**config.mk**
```make
export PLATFORM = asap7
export DESIGN_NAME = sum_fifo_flat
export DESIGN_NICKNAME = d
export VERILOG_FILES = /design/src/rtl/sum_fifo_pkg.sv /design/src/rtl/sum_fifo_if.sv /design/src/rtl/sum_fifo_mem.sv /design/src/rtl/sum_fifo.sv /design/src/flat_wrapper.sv
export SDC_FILE = /design/constraint.sdc
export NUM_CORES = 1
export LEC_CHECK = 0
export ABC_AREA = 1
export BUFFER_PORTS_ARGS = -buffer_cell BUFx2_ASAP7_75t_R
export CAP_MARGIN = 10
export CORE_MARGIN = 1.5
export CORE_UTILIZATION = 25
export CORNER = TC
export DETAILED_ROUTE_END_ITERATION = 6
export PLACE_DENSITY = 0.44
export SLEW_MARGIN = 20
export SYNTH_ARGS = -nofsm -noshare
export SYNTH_HDL_FRONTEND = slang
export SYNTH_SLANG_ARGS = --single-unit
```
**constraint.sdc**
```tcl
# times in ps, capacitances in fF
create_clock -name clk -period 560 [get_ports clk]
set_clock_uncertainty 15 [all_clocks]
set_input_delay 168 -clock clk [delete_from_list [all_inputs] [get_ports clk]]
set_output_delay 168 -clock clk [all_outputs]
set_load 2 [all_outputs]
```
**src/rtl/sum_fifo_pkg.sv**
```systemverilog
// sum_fifo_pkg: shared constants and types for the adder output buffer.
// Default width/depth, the occupancy counter type, and the drop-counter
// saturation value used by the optional statistics logic.
package sum_fifo_pkg;

    localparam int SUM_WIDTH      = 8;
    localparam int SUM_FIFO_DEPTH = 4;

    // Occupancy runs 0..DEPTH inclusive, so one bit more than a pointer.
    localparam int SUM_CNT_W = $clog2(SUM_FIFO_DEPTH) + 1;
    typedef logic [SUM_CNT_W-1:0] count_t;

    localparam logic [7:0] DROP_CNT_MAX = 8'hFF;

    // Saturating increment for the 8-bit drop counter.
    function automatic logic [7:0] sat_inc8(input logic [7:0] v);
        return (v == DROP_CNT_MAX) ? v : v + 8'd1;
    endfunction

endpackage

```
**src/rtl/sum_fifo_if.sv**
```systemverilog
// sum_fifo_if: push/pop handshake bundle between the adder, the buffer and
// its consumer. The drop counter exists only when SUM_FIFO_STATS_EN is defined.
//
// Handshake: a transfer happens on a rising edge where valid and ready are
// both high. On the push side the producer never waits, so in_valid with
// in_ready low is a dropped push, not a stall. On the pop side out_data is
// held stable while out_valid is high and out_ready is low.
interface sum_fifo_if
    import sum_fifo_pkg::*;
#(
    parameter int WIDTH = SUM_WIDTH,
    parameter int DEPTH = SUM_FIFO_DEPTH
);

    logic                     in_valid;
    logic [WIDTH-1:0]         in_data;
    logic                     in_ready;
    logic                     out_valid;
    logic [WIDTH-1:0]         out_data;
    logic                     out_ready;
    logic [$clog2(DEPTH):0]   count;
    logic                     ovf;
    logic                     ovf_clr;
`ifdef SUM_FIFO_STATS_EN
    logic [7:0]               drop_cnt;
`endif

`ifdef SUM_FIFO_STATS_EN
    modport slave (
        input  in_valid, in_data, out_ready, ovf_clr,
        output in_ready, out_valid, out_data, count, ovf, drop_cnt
    );
    modport master (
        output in_valid, in_data, out_ready, ovf_clr,
        input  in_ready, out_valid, out_data, count, ovf, drop_cnt
    );
`else
    modport slave (
        input  in_valid, in_data, out_ready, ovf_clr,
        output in_ready, out_valid, out_data, count, ovf
    );
    modport master (
        output in_valid, in_data, out_ready, ovf_clr,
        input  in_ready, out_valid, out_data, count, ovf
    );
`endif

endinterface

```
**src/rtl/sum_fifo_mem.sv**
```systemverilog
// sum_fifo_mem: DEPTH x WIDTH register array, one synchronous write port and
// one asynchronous read port. Contents are intentionally not reset.
module sum_fifo_mem #(
    parameter int WIDTH  = 8,
    parameter int DEPTH  = 4,
    parameter int ADDR_W = $clog2(DEPTH)
) (
    input  logic              clk,
    input  logic              we,
    input  logic [ADDR_W-1:0] waddr,
    input  logic [WIDTH-1:0]  wdata,
    input  logic [ADDR_W-1:0] raddr,
    output logic [WIDTH-1:0]  rdata
);

    logic [WIDTH-1:0] mem [DEPTH];

    // Write the pushed sum into the slot addressed by the write pointer.
    always_ff @(posedge clk) begin
        if (we) begin
            mem[waddr] <= wdata;
        end
    end

    assign rdata = mem[raddr];

endmodule

```
**src/rtl/sum_fifo.sv**
```systemverilog
// sum_fifo: registered circular buffer behind the 8-bit operand adder.
// Pushes into a full buffer are dropped and flagged on the sticky ovf bit;
// the upstream adder is never stalled.
// Optional feature macro: SUM_FIFO_STATS_EN adds a saturating drop counter.
// DEPTH must be a power of two and at least 2 so the pointers wrap naturally.
module sum_fifo
    import sum_fifo_pkg::*;
#(
    parameter int WIDTH = SUM_WIDTH,
    parameter int DEPTH = SUM_FIFO_DEPTH
) (
    input  logic        clk,
    input  logic        rst,
    sum_fifo_if.slave   bus
);

    localparam int PTR_W = $clog2(DEPTH);
    localparam int CNT_W = PTR_W + 1;
    localparam logic [CNT_W-1:0] FULL_CNT = CNT_W'(DEPTH);

    logic [PTR_W-1:0] wr_ptr;
    logic [PTR_W-1:0] rd_ptr;
    logic [CNT_W-1:0] count_q;
    logic             ovf_q;

    logic             full;
    logic             empty;
    logic             in_ready;
    logic             push;
    logic             pop;
    logic             drop;
    logic [WIDTH-1:0] rdata;

    // Occupancy flags and handshake qualifiers. in_ready looks through
    // out_ready so a full buffer can still take a push while it is being
    // drained in the same cycle.
    always_comb begin
        full     = (count_q == FULL_CNT);
        empty    = (count_q == '0);
        in_ready = !full || bus.out_ready;
        push     = bus.in_valid && in_ready;
        pop      = !empty && bus.out_ready;
        drop     = bus.in_valid && !in_ready;
    end

    // Pointers, explicit occupancy count and sticky overflow flag.
    always_ff @(posedge clk) begin
        if (rst) begin
            wr_ptr  <= '0;
            rd_ptr  <= '0;
            count_q <= '0;
            ovf_q   <= 1'b0;
        end else begin
            if (push) begin
                wr_ptr <= wr_ptr + PTR_W'(1);
            end
            if (pop) begin
                rd_ptr <= rd_ptr + PTR_W'(1);
            end
            case ({push, pop})
                2'b10:   count_q <= count_q + CNT_W'(1);
                2'b01:   count_q <= count_q - CNT_W'(1);
                default: count_q <= count_q;
            endcase
            // A drop in the same cycle as a clear keeps the flag set.
            if (drop) begin
                ovf_q <= 1'b1;
            end else if (bus.ovf_clr) begin
                ovf_q <= 1'b0;
            end
        end
    end

`ifdef SUM_FIFO_STATS_EN
    logic [7:0] drop_cnt_q;

    // Saturating count of dropped pushes; clear plus drop restarts at one.
    always_ff @(posedge clk) begin
        if (rst) begin
            drop_cnt_q <= 8'd0;
        end else if (drop) begin
            drop_cnt_q <= bus.ovf_clr ? 8'd1 : sat_inc8(drop_cnt_q);
        end else if (bus.ovf_clr) begin
            drop_cnt_q <= 8'd0;
        end
    end

    assign bus.drop_cnt = drop_cnt_q;
`endif

    sum_fifo_mem #(
        .WIDTH (WIDTH),
        .DEPTH (DEPTH)
    ) u_mem (
        .clk   (clk),
        .we    (push && !rst),
        .waddr (wr_ptr),
        .wdata (bus.in_data),
        .raddr (rd_ptr),
        .rdata (rdata)
    );

    assign bus.in_ready  = in_ready;
    assign bus.out_valid = !empty;
    assign bus.out_data  = rdata;
    assign bus.count     = count_q;
    assign bus.ovf       = ovf_q;

endmodule

```
**src/flat_wrapper.sv**
```systemverilog
// flat-port wrapper written by rule: the top's interface ports become plain ports
module sum_fifo_flat import sum_fifo_pkg::*;
#(
    parameter int WIDTH = SUM_WIDTH,
    parameter int DEPTH = SUM_FIFO_DEPTH
)
  (clk, rst, bus_in_valid, bus_in_data, bus_out_ready, bus_ovf_clr, bus_in_ready, bus_out_valid, bus_out_data, bus_count, bus_ovf);
  sum_fifo_if #(.WIDTH(WIDTH), .DEPTH(DEPTH)) bus_i ();
  input  logic clk;
  input  logic rst;
  input wire logic [$bits(bus_i.in_valid)-1:0] bus_in_valid;
  input wire logic [$bits(bus_i.in_data)-1:0] bus_in_data;
  input wire logic [$bits(bus_i.out_ready)-1:0] bus_out_ready;
  input wire logic [$bits(bus_i.ovf_clr)-1:0] bus_ovf_clr;
  output wire logic [$bits(bus_i.in_ready)-1:0] bus_in_ready;
  output wire logic [$bits(bus_i.out_valid)-1:0] bus_out_valid;
  output wire logic [$bits(bus_i.out_data)-1:0] bus_out_data;
  output wire logic [$bits(bus_i.count)-1:0] bus_count;
  output wire logic [$bits(bus_i.ovf)-1:0] bus_ovf;
  assign bus_i.in_valid = bus_in_valid;
  assign bus_i.in_data = bus_in_data;
  assign bus_i.out_ready = bus_out_ready;
  assign bus_i.ovf_clr = bus_ovf_clr;
  assign bus_in_ready = bus_i.in_ready;
  assign bus_out_valid = bus_i.out_valid;
  assign bus_out_data = bus_i.out_data;
  assign bus_count = bus_i.count;
  assign bus_ovf = bus_i.ovf;
  sum_fifo #(.WIDTH(WIDTH), .DEPTH(DEPTH)) u_core (.clk(clk), .rst(rst), .bus(bus_i));
endmodule
```
* Word level (Yosys, flattened, before mapping)
Memory sizes are Yosys's and may differ from the RTL's. A register that Yosys moved wholly into a read port is not among the register bits.
Index checks and enable logic that the tools add are counted.
** Word-level totals
- Bits in latches :: 0
- ROM bits :: 0
- Bits in writable memories :: 32
- Input bits :: 13
- Word-level logic and storage cells :: 31
- Register bits :: 8
- Memories :: 1
** Operators by class
- Div/mod/pow operators :: 0
- Multiplexer cells :: 7
- Reduce and logical (&&, ||, !) cells :: 12
- Bitwise gates (word level) :: 0
- $mul :: 0
- Add/subtract/negate cells :: 4
- Magnitude comparators :: 0
- Equal/unequal tests :: 3
- Shift operators :: 0
** Memories
- u_core.u_mem.mem :: depth 4, width 8, rd ports 1, clocked after memory_dff 1, wr ports 1, line sum_fifo_mem.sv:16 : logic [WIDTH-1:0] mem [DEPTH];
** Operators by type and width (number)
- one-hot mux 3 bit (2 select lines) :: 1
- adder 2 x 1 -> 2 bit, second input constant :: 2
- logical AND 1 bit :: 4
- zero test 1 bit :: 4
- 2-to-1 mux 1 bit :: 4
- 2-to-1 mux 2 bit :: 2
- nonzero test 2 bit :: 2
- adder 3 x 1 -> 3 bit, second input constant :: 1
- == test 3 bit, second input constant :: 1
- zero test 3 bit :: 1
- subtractor 3 x 1 -> 3 bit, second input constant :: 1
- == test 2 x 1 -> 1 bit, second input constant :: 1
- == test 2 bit, second input constant :: 1
- logical OR 1 bit :: 1

* Longest topological paths before layout
Gate-level depths: netlist (run 1).
- Depth in word-level cells :: 7
- Mapped depth :: 7
- Mapped depth without buffers :: 7

* Cells and area by module
From an unflattened synthesis (run 1), not the netlist that was laid out.
** Second synthesis, totals
- Cells, all modules :: 291
- Area, all modules :: 36.115 µm²
** Modules (own cells, without submodules)
- sum_fifo_mem :: cells an instance 231, times used 1, area an instance 29.029 µm²
- sum_fifo :: cells an instance 60, times used 1, area an instance 7.086 µm²

* Least setup slack after synthesis (run 1)
No wires, ideal clock.
- Kind :: input -> output
- From :: in bus_out_ready
- To :: out bus_in_ready
- Slack :: 171.0 ps
- Arrival time :: 206.0 ps
- Buffers on the path :: 0
- Stages :: 2
- Cells stage by stage :: NOR2x1 NAND2x1
** Between the ends
- Word-level cells in the longest chain between the ends :: 1
** RTL lines
- start: declaration :: line flat_wrapper.sv:13 : input wire logic [$bits(bus_i.out_ready)-1:0] bus_out_ready;
- logical OR 1 bit :: line sum_fifo.sv:40 : in_ready = !full || bus.out_ready;
- end: declaration :: line flat_wrapper.sv:15 : output wire logic [$bits(bus_i.in_ready)-1:0] bus_in_ready;
No other way between the ends.

==> metrics.md, run 1 <==
| Metric | Value |
|---|---|
| Run status | finished, final reports clean |
| CTS clk-pin slew, worst paths | 28 ps |
| CTS Sinks | 42 |
| Utilization after layout | 29.0% |
| Detail Placement HPWL | 397 um |
| RR Startpoint | u_core.wr_ptr[0]$_SDFFE_PP0P_ |
| Top_reg_cell synth | DFFHQNx1 |
| Initial Util | 25.6% |
| Final Hold Fails | 0 |
| Critical path class | reg -> out |
| Resize count post-CTS | 0 |
| Worst-Margin Slew | 121 ps |
| DRC | 0 |
| Post-CTS setup buffer count | 0 |
| Type of the most critical hold path | reg -> reg |
| Worst path max stage delay | 61 ps |
| Crit share post-route | 87.7% |
| Detail Route Antenna Nets | 0 |
| CTS tree | built |
| Syn Inst Count | 231 |
| Max Slew Vio Count | 0 |
| DR pass1 iterations | 2 |
| Antenna fix cells | 0 |
| Yosys warning count | 1 |
| Hold Path Cell Cnt | 1 |
| Seq pwr share | 50.3% |
| Mapped Area | 30.4 um2 |
| Max Cap Viol | 0 |
| H-tree depth | 2 |
| I/O Pins | 27 |
| Setup ws final | 68.8 ps |
| Clock period minus worst slack | 491 ps |
| Most common cell after layout, fill and taps aside | NOR2x1 |
| Via density per instance | 5.52 |
| Slowest stage cell on the critical path | INVx1 |
| CP Launch Type | flop |
| Final Setup Violations | 0 |
| Clk buf depth | 2 |
| Total Routing Usage GR | 3.62% |
| Die Wd | 14.0 um |
| Sequential area share after synthesis | 40.2% |
| Reg2Reg Depth | 5 |
| CP dominant cell by count | AO21x1 |
| Fillers | 572 |
| Core box area | 119 um2 |
| GPL Wtd Cong | 0.500 |
| Overall power | 0.277 mW |
| Yosys reg bits | 42 |
| Worst path cell trace | BUFx3 > INVx1 > AO21x1 > AO21x1 > NAND2x1 > BUFx2 |
| Gr ovfl total | 0 |
| Syn_nets | 244 |
| RSZ-0062 raised after global routing | no |
| CTS Root Cell | BUFx4 |
| Worst reg-to-reg setup slack | 209 ps |
| Via count | 1,856 |
| Most frequent cells in the layout | 60 x NOR2x1, 42 x DFFHQNx1, 33 x AO21x1 |
| VDD IR max | 2.44 mV |
| Overall die area | 197 um2 |
| Wire length of the first global-routing pass | 915 um |
| Sw Pwr | 0.0861 mW |
| DR WL/cell | 1.67 um |
| Final WL | 560 um |
| Crit path required time | 377 ps |
| Placed cells | 328 |
| Skew-Pair Late Insertion Delay | 57 ps |
| Number of global-route vias before repair | 1,892 |
| Critical path arrival | 308 ps |
| Clk network pwr share | 20.9% |
| Setup WS pre-CTS | 124 ps |
| Lkg Pwr | 27.3 nW |
| R2r endpoint | u_core.u_mem.mem[2][4]$_DFFE_PP_ |
| Num CTS Buffers | 5 |
| Final TNS setup | 0 ps |
| Logic pwr share | 28.8% |
| Pin count of the biggest net entering global routing | 18 |
| Hold path endpoint | u_core.u_mem.mem[3][6]$_DFFE_PP_ |
| PwrDens | 8020 mW/mm2 |
| CP Capture Type | primary output |
| Drt initial violations | 21 |
| Die Height | 14.0 um |
| Nets | 268 |
| CTS Hold Bufs | 0 |
| Max Fclk | 2.04 GHz |
| Share of layout cells above drive strength 1 | 25.4% |
| Internal power | 0.191 mW |
| Syn Area/Cell | 0.132 um2 |
| Ys async rst share | 0% |
| Area Growth Syn to Fin | 13.5% |
| Hold_sp | u_core.u_mem.mem[3][6]$_DFFE_PP_ |
| Sw frac | 31.1% |
| Port bufs | 26 |
| Synth cell types | 23 |
| Cell Count, Final, Fillers Out | 336 |
| Slew headroom | 62.1% |
| CP Max Fanout | 17 |
| Cell Rows | 40 |
layout make-up:
type / instances / area (um2) / area share, %
Sequential cell: 42 / 12.2 / 35.5
Tap cell: 80 / 2.33 / 6.76
Inverter: 13 / 0.612 / 1.77
Clock buffer: 6 / 0.714 / 2.07
Multi-Input combinational cell: 166 / 16.4 / 47.6
Timing Repair Buffer: 27 / 1.98 / 5.74
Clock inverter: 2 / 0.190 / 0.549
logic make-up after synthesis:
kind of cell    count (synthesis)  share of synthesized area (%)
simple gates                   90                           28.5
compound gates                 73                           24.0
flops                          42                           40.2
buf+inv                        23                           5.70
xor+xnor                        3                           1.58
flip-flops by register name (all words and copies together), names as in the netlist, named ones only:
| signal | flops |
|---|---|
| u_core.rd_ptr | 2 |
| u_core.wr_ptr | 2 |
| u_core.u_mem.mem | 32 |
| u_core.bus.count | 3 |
| u_core.bus.ovf | 1 |
how the worst max path moves through the flow:
| stage | from | to |
|---|---|---|
| final | flop | bus_out_data[3] |
| after CTS | flop | bus_out_data[3] |
| after global routing | flop | bus_out_data[6] |
| after global placement | bus_out_ready | bus_in_ready |
| after floorplan | bus_out_ready | bus_in_ready |
| after detailed placement | bus_out_ready | bus_in_ready |
metal layers:
| metal | up-vias | share of wire, % | global-route usage, % | wire length [um] |
|---|---|---|---|---|
| M3 | 50 | 46 | 6.97 | 257 |
| M4 | 22 | 4.1 | 1.35 | 23 |
| M5 | 0 | 3.0 | 1.10 | 17 |
| M2 | 986 | 47 | 8.24 | 261 |
| M7 | - | 0 | 0 | 0 |
| M1 | 798 | - | - | - |
| M6 | 0 | 0 | 0 | 0 |
power by group through the flow:
stage / combinational [mW] / clock, mW / sequential (mW)
after floorplan: 0.0671 / 0 / 0.141
after global placement: 0.0805 / 0 / 0.144
after detailed placement: 0.0806 / 0 / 0.144
after CTS: 0.0809 / 0.0597 / 0.140
after global routing: 0.0846 / 0.0621 / 0.141
final: 0.0796 / 0.0579 / 0.139
Yosys cell counts (2+ instances only):
| library cell | count | area (um2) |
|---|---|---|
| XOR2x2 | 2 | 0.321 |
| AND2x4 | 2 | 0.292 |
| AND3x1 | 2 | 0.175 |
| NAND2x1 | 15 | 1.31 |
| AO21x1 | 33 | 2.89 |
| DFFHQNx1 | 42 | 12.2 |
| INVx1 | 11 | 0.481 |
| NAND2x2 | 4 | 0.583 |
| NAND3x1 | 3 | 0.481 |
| NOR2x1 | 60 | 5.25 |
| OAI21x1 | 4 | 0.467 |
| BUFx2 | 7 | 0.510 |
| AOI21x1 | 19 | 2.22 |
| OA21x2 | 17 | 1.74 |
| BUFx12f | 2 | 0.525 |
per-stage QoR:
stage,hold slack [ps],instance area [um2]
after floorplan,35.5,30.4
after global placement,36.8,33.6
after detailed placement,37.1,33.6
after CTS,36.6,34.5
after global routing,37.4,34.5
final,36.2,34.5
worst max-delay path: cells and delay by family, from the launching register on:
kind / cells / cell delay (ps)
DFF: 1 / 53
buffers and inverters: 3 / 120
and+or+nand+nor: 1 / 12
AOI/OAI and AO/OA: 2 / 63
(Power assumes the default switching activity.)
==> run 2: changes to the inputs <==
--- a/constraint.sdc
+++ b/constraint.sdc
@@ -5,2 +5,2 @@
 set_output_delay 168 -clock clk [all_outputs]
-set_load 2 [all_outputs]
+set_load 5 [all_outputs]
==> metrics.md, run 2 (same netlist as run 1, synthesis figures left out) <==
| Metric | Value |
|---|---|
| Slew headroom | 62.6% (was 62.1%) |
| Overall power | 0.294 mW (was 0.277 mW) |
| Port bufs | 26 (unchanged) |
| Clock period minus worst slack | 494 ps (was 491 ps) |
| M4 GRT Util | 1.41% (was 1.35%) |
| Worst path cell trace | BUFx3 > INVx1 > AO21x1 > AO21x1 > NAND2x1 > BUFx2 (unchanged) |
| Crit path required time | 377 ps (about the same) |
| GPL Wtd Cong | 0.501 (was 0.500) |
| M2 Wirelength | 255 um (was 261 um) |
| VDD IR max | 2.89 mV (was 2.44 mV) |
| DRC | 0 (unchanged) |
| Via count | 1,870 (was 1,856) |
| Num CTS Buffers | 5 (unchanged) |
| Max Cap Viol | 0 (unchanged) |
| CP dominant cell by count | AO21x1 (unchanged) |
| Worst-Margin Slew | 120 ps (was 121 ps) |
| Detail Route Antenna Nets | 0 (unchanged) |
| PwrDens | 8470 mW/mm2 (was 8020 mW/mm2) |
| Antenna fix cells | 0 (unchanged) |
| Hold path endpoint | u_core.u_mem.mem[3][0]$_DFFE_PP_ (was u_core.u_mem.mem[3][6]$_DFFE_PP_) |
| Area post-placement | 33.6 um2 (unchanged) |
| Multi-input logic area | 16.4 um2 (unchanged) |
| Design area | 34.7 um2 (was 34.5 um2) |
| Final Setup Violations | 0 (unchanged) |
| R2r endpoint | u_core.u_mem.mem[2][5]$_DFFE_PP_ (was u_core.u_mem.mem[2][4]$_DFFE_PP_) |
| Detail Placement HPWL | 402 um (was 397 um) |
| H-tree depth | 2 (unchanged) |
| M3 Track Usage GR | 7.34% (was 6.97%) |
| RSZ-0062 raised after global routing | no (unchanged) |
| Hold Path Cell Cnt | 1 (unchanged) |
| Number of global-route vias before repair | 1,897 (was 1,892) |
| Overall die area | 197 um2 (unchanged) |
| Reg2Reg Depth | 5 (unchanged) |
| Nets | 268 (unchanged) |
| CP Max Fanout | 17 (unchanged) |
| Type of the most critical hold path | reg -> reg (unchanged) |
| Critical path class | reg -> out (unchanged) |
| Critical path arrival | 311 ps (was 308 ps) |
| Share of layout cells above drive strength 1 | 25.4% (unchanged) |
| Clk buf depth | 2 (unchanged) |
| Skew-Pair Late Insertion Delay | 57 ps (about the same) |
| Routing usage on M2 | 8.18% (was 8.24%) |
| Resize count post-CTS | 0 (unchanged) |
| CTS Sinks | 42 (unchanged) |
| Final TNS setup | 0 ps (unchanged) |
| Run status | finished, final reports clean (unchanged) |
| DR pass1 iterations | 2 (unchanged) |
| CTS Root Cell | BUFx4 (unchanged) |
| Worst reg-to-reg setup slack | 212 ps (was 209 ps) |
| CP Launch Type | flop (unchanged) |
| Area Growth Syn to Fin | 14.1% (was 13.5%) |
| Total Routing Usage GR | 3.76% (was 3.62%) |
| Gr ovfl total | 0 (unchanged) |
| Wire length of the first global-routing pass | 923 um (was 915 um) |
| M3 WL | 272 um (was 257 um) |
| Via density per instance | 5.57 (was 5.52) |
| Cell Rows | 40 (unchanged) |
| RR Startpoint | u_core.wr_ptr[0]$_SDFFE_PP0P_ (unchanged) |
| CP Capture Type | primary output (unchanged) |
| Initial Util | 25.6% (unchanged) |
| Slowest stage cell on the critical path | INVx1 (unchanged) |
| Die Wd | 14.0 um (unchanged) |
| Pin count of the biggest net entering global routing | 18 (unchanged) |
| Biggest register | u_core.u_mem.mem (unchanged) |
| Crit share post-route | 88.2% (was 87.7%) |
| I/O Pins | 27 (unchanged) |
| Sequential cell area | 12.2 um2 (unchanged) |
| Fillers | 582 (was 572) |
| Lkg Pwr | 27.7 nW (was 27.3 nW) |
| Core box area | 119 um2 (unchanged) |
| Most frequent cells in the layout | 60 x NOR2x1, 42 x DFFHQNx1, 33 x AO21x1 (unchanged) |
| Hold Slack | 36.3 ps (was 36.2 ps) |
| DR WL M4 | 24 um (was 23 um) |
| Die Height | 14.0 um (unchanged) |
| Max Fclk | 2.03 GHz (was 2.04 GHz) |
| Final Hold Fails | 0 (unchanged) |
| CTS Hold Bufs | 0 (unchanged) |
| Most common cell after layout, fill and taps aside | NOR2x1 (unchanged) |
| Max reg flops | 32 (unchanged) |
| CTS clk-pin slew, worst paths | 26 ps (was 28 ps) |
| DR WL/cell | 1.71 um (was 1.67 um) |
| CTS tree | built (unchanged) |
| Post-CTS setup buffer count | 0 (unchanged) |
| Top Usage Layer GRT | M2 (unchanged) |
| Final WL | 573 um (was 560 um) |
| Hold_sp | u_core.u_mem.mem[3][0]$_DFFE_PP_ (was u_core.u_mem.mem[3][6]$_DFFE_PP_) |
| Utilization after layout | 29.2% (was 29.0%) |
| Max Slew Vio Count | 0 (unchanged) |
| Worst path max stage delay | 60 ps (was 61 ps) |
| Drt initial violations | 10 (was 21) |
-- run 2: how the worst max path moves through the flow --
stage | from | end | cells past startpoint
global route | flop | bus_out_data[6] | 6
detailed placement | bus_out_ready | bus_in_ready | 4
global placement | bus_out_ready | bus_in_ready | 4
finish | flop | bus_out_data[6] | 6
CTS | flop | bus_out_data[6] | 6
floorplan | bus_out_ready | bus_in_ready | 2
-- run 2: worst max-delay path: cells and delay by family (launching register included) --
family | cells | cell delay, ps
buf+inv | 3 | 124
compound gates | 2 | 63
flops | 1 | 52
simple gates | 1 | 11
-- run 2: routing by layer --
metal,up-vias,share of wire [%]
M1,798,-
M4,21,4.2
M2,1004,45
M5,0,3.7
M3,47,47
M6,0,0
M7,-,0
-- run 2: report_power, final --
part / internal [mW] / total, mW / switching [mW] / leakage (nW)
registers: 0.124 / 0.139 / 0.0148 / 9.40
clock network: 0.0364 / 0.0667 / 0.0303 / 1.46
logic: 0.0408 / 0.0881 / 0.0473 / 16.8
-- run 2: final cells by class --
type                    count  share of cell area [%]
clock buffers               7                    2.94
inverters                  13                    1.76
clock inverters             1                   0.210
multi-input cells         166                    47.4
repair buffers             27                    5.71
well taps                  80                    6.72
flip-flops and latches     42                    35.3
-- run 2: stage by stage --
step	cells	worst slack (ps)
6_report	336	66.3
5_1_grt	336	50.9
4_1_cts	336	61.2
3_5_place_dp	328	118
3_3_place_gp	328	119
2_1_floorplan	231	159
==> run 3: changes to the inputs <==
GPL_TIMING_DRIVEN = 0   (was unset)
PLACE_DENSITY = 0.48   (was 0.44)
==> metrics.md, run 3 (same netlist as run 1, synthesis figures left out) <==
| Metric | Value |
|---|---|
| Logic pwr share | 28.8% (was 30.0%) |
| Detail Placement HPWL | 434 um (was 402 um) |
| Overall die area | 197 um2 (unchanged) |
| Clock period minus worst slack | 493 ps (was 494 ps) |
| I/O Pins | 27 (unchanged) |
| RSZ-0062 raised after global routing | no (unchanged) |
| Worst-Margin Slew | 88.9 ps (was 120 ps) |
| DRC | 0 (unchanged) |
| Port bufs | 25 (was 26) |
| CTS clk-pin slew, worst paths | 29 ps (was 26 ps) |
| Gr ovfl total | 0 (unchanged) |
| Reg2Reg Depth | 7 (was 5) |
| Cell Rows | 40 (unchanged) |
| Wire length of the first global-routing pass | 941 um (was 923 um) |
| Routing usage on M2 | 8.42% (was 8.18%) |
| R2r endpoint | u_core.u_mem.mem[0][5]$_DFFE_PP_ (was u_core.u_mem.mem[2][5]$_DFFE_PP_) |
| Clk buf depth | 2 (unchanged) |
| Via count | 1,882 (was 1,870) |
| Utilization after layout | 30.5% (was 29.2%) |
| Max reg flops | 32 (unchanged) |
| PwrDens | 8710 mW/mm2 (was 8470 mW/mm2) |
| Most frequent cells in the layout | 60 x NOR2x1, 42 x DFFHQNx1, 33 x AO21x1 (unchanged) |
| CTS Root Cell | BUFx4 (unchanged) |
| Hold Slack | 36.1 ps (was 36.3 ps) |
| Via density per instance | 5.47 (was 5.57) |
| Clk network pwr share | 27.5% (was 22.7%) |
| Top Usage Layer GRT | M2 (unchanged) |
| Crit path required time | 377 ps (about the same) |
| Slew headroom | 72.2% (was 62.6%) |
| Nets | 276 (was 268) |
| Initial Util | 25.6% (unchanged) |
| Sw Pwr | 0.0968 mW (was 0.0924 mW) |
| CTS tree | built (unchanged) |
| H-tree depth | 2 (unchanged) |
| Sw frac | 30.6% (was 31.4%) |
| Die Height | 14.0 um (unchanged) |
| Type of the most critical hold path | reg -> reg (unchanged) |
| Final Setup Violations | 0 (unchanged) |
| M3 Track Usage GR | 7.49% (was 7.34%) |
| Worst reg-to-reg setup slack | 262 ps (was 212 ps) |
| DR pass1 iterations | 2 (unchanged) |
| M4 GRT Util | 1.43% (was 1.41%) |
| Max Fclk | 2.03 GHz (about the same) |
| Critical path arrival | 310 ps (was 311 ps) |
| Core box area | 119 um2 (unchanged) |
| Area Growth Syn to Fin | 19.3% (was 14.1%) |
| Die Wd | 14.0 um (unchanged) |
| Resize count post-CTS | 0 (unchanged) |
| Antenna fix cells | 0 (unchanged) |
| Pin count of the biggest net entering global routing | 16 (was 18) |
| RR Startpoint | u_core.bus.count[1]$_SDFFE_PP0P_ (was u_core.wr_ptr[0]$_SDFFE_PP0P_) |
| Crit path to | bus_out_data[3] (was bus_out_data[6]) |
| Most common cell after layout, fill and taps aside | NOR2x1 (unchanged) |
| Drt initial violations | 31 (was 10) |
| Number of global-route vias before repair | 1,891 (was 1,897) |
| Crit share post-route | 88.1% (was 88.2%) |
| DR WL/cell | 1.72 um (was 1.71 um) |
| Run status | finished, final reports clean (unchanged) |
| CP Capture Type | primary output (unchanged) |
| Final WL | 592 um (was 573 um) |
| VDD IR max | 3.76 mV (was 2.89 mV) |
| Total Routing Usage GR | 3.87% (was 3.76%) |
| Lkg Pwr | 30.6 nW (was 27.7 nW) |
| Skew-Pair Late Insertion Delay | 59 ps (was 57 ps) |
| Max Cap Viol | 0 (unchanged) |
| Final TNS setup | 0 ps (unchanged) |
| CTS Hold Bufs | 0 (unchanged) |
| Critical path class | reg -> out (unchanged) |
| Placed cells | 336 (was 328) |
| Biggest register | u_core.u_mem.mem (unchanged) |
| CP Launch Type | flop (unchanged) |
| Detail Route Antenna Nets | 0 (unchanged) |
| Final Hold Fails | 0 (unchanged) |
| Num CTS Buffers | 5 (unchanged) |
| CTS Sinks | 42 (unchanged) |
| Cell Count, Final, Fillers Out | 344 (was 336) |
| GPL Wtd Cong | 0.501 (about the same) |
| Internal power | 0.219 mW (was 0.202 mW) |
| Post-CTS setup buffer count | 0 (unchanged) |
| Seq pwr share | 43.7% (was 47.3%) |
| CP Max Fanout | 10 (was 17) |
| Share of layout cells above drive strength 1 | 27.7% (was 25.4%) |
| Max Slew Vio Count | 0 (unchanged) |
==> run 3: cell types whose count changed in the layout (fill, tap and decap cells not counted), sizes merged <==
cell	previous run	this run
CKINVDC	0	1
BUF	34	42
INV	14	13
==> run 3: worst min-delay path by stage <==
stage / start / end / slack [ps] / depth (start not counted)
detailed placement: u_core.u_mem.mem[3][7]$_DFFE_PP_ / u_core.u_mem.mem[3][7]$_DFFE_PP_ / 37 / 1
CTS: u_core.u_mem.mem[3][7]$_DFFE_PP_ / u_core.u_mem.mem[3][7]$_DFFE_PP_ / 36 / 1
floorplan: u_core.u_mem.mem[3][0]$_DFFE_PP_ / u_core.u_mem.mem[3][0]$_DFFE_PP_ / 35 / 1
finish: u_core.u_mem.mem[3][4]$_DFFE_PP_ / u_core.u_mem.mem[3][4]$_DFFE_PP_ / 36 / 1
global placement: u_core.u_mem.mem[3][2]$_DFFE_PP_ / u_core.u_mem.mem[3][2]$_DFFE_PP_ / 37 / 1
global route: u_core.u_mem.mem[3][7]$_DFFE_PP_ / u_core.u_mem.mem[3][7]$_DFFE_PP_ / 37 / 1
==> run 3: final cells by class <==
class | instances | area (um2)
plain buffers | 10 | 1.12
clock buffers | 7 | 1.39
clock inverters | 1 | 0.321
fillers | 572 | 82.7
inverters | 13 | 0.612
multi-input cells | 166 | 16.4
flip-flops and latches | 42 | 12.2
well taps | 80 | 2.33
repair buffers | 25 | 1.82
==> run 3: routing by layer <==
metal / share of wire, % / wire length (um)
M6: 0 / 0
M5: 4.1 / 24
M4: 5.1 / 30
M3: 48 / 283
M7: 0 / 0
M2: 43 / 252
==> run 3: worst max-delay path: stages, from the launching register on <==
cell	delay [ps]
DFFHQNx1	53
BUFx2	30
INVx1	32
BUFx2	44
AO21x1	28
AO21x1	24
NAND2x1	11
BUFx2	28
==> run 3: power by group through the flow <==
stage | registers, mW | logic (mW) | clock network (mW)
5_1_grt | 0.139 | 0.0960 | 0.0917
2_1_floorplan | 0.141 | 0.0753 | 0
6_report | 0.138 | 0.0911 | 0.0870
4_1_cts | 0.138 | 0.0926 | 0.0888
3_3_place_gp | 0.142 | 0.0920 | 0
3_5_place_dp | 0.142 | 0.0924 | 0
==> run 3: stage by stage <==
step	area (um2)	total power, mW	worst slack (ps)
detailed placement	34.6	0.235	117
floorplan	30.4	0.216	159
global route	36.3	0.327	50.0
finish	36.3	0.316	66.6
global placement	34.6	0.234	118
CTS	36.3	0.320	63.6
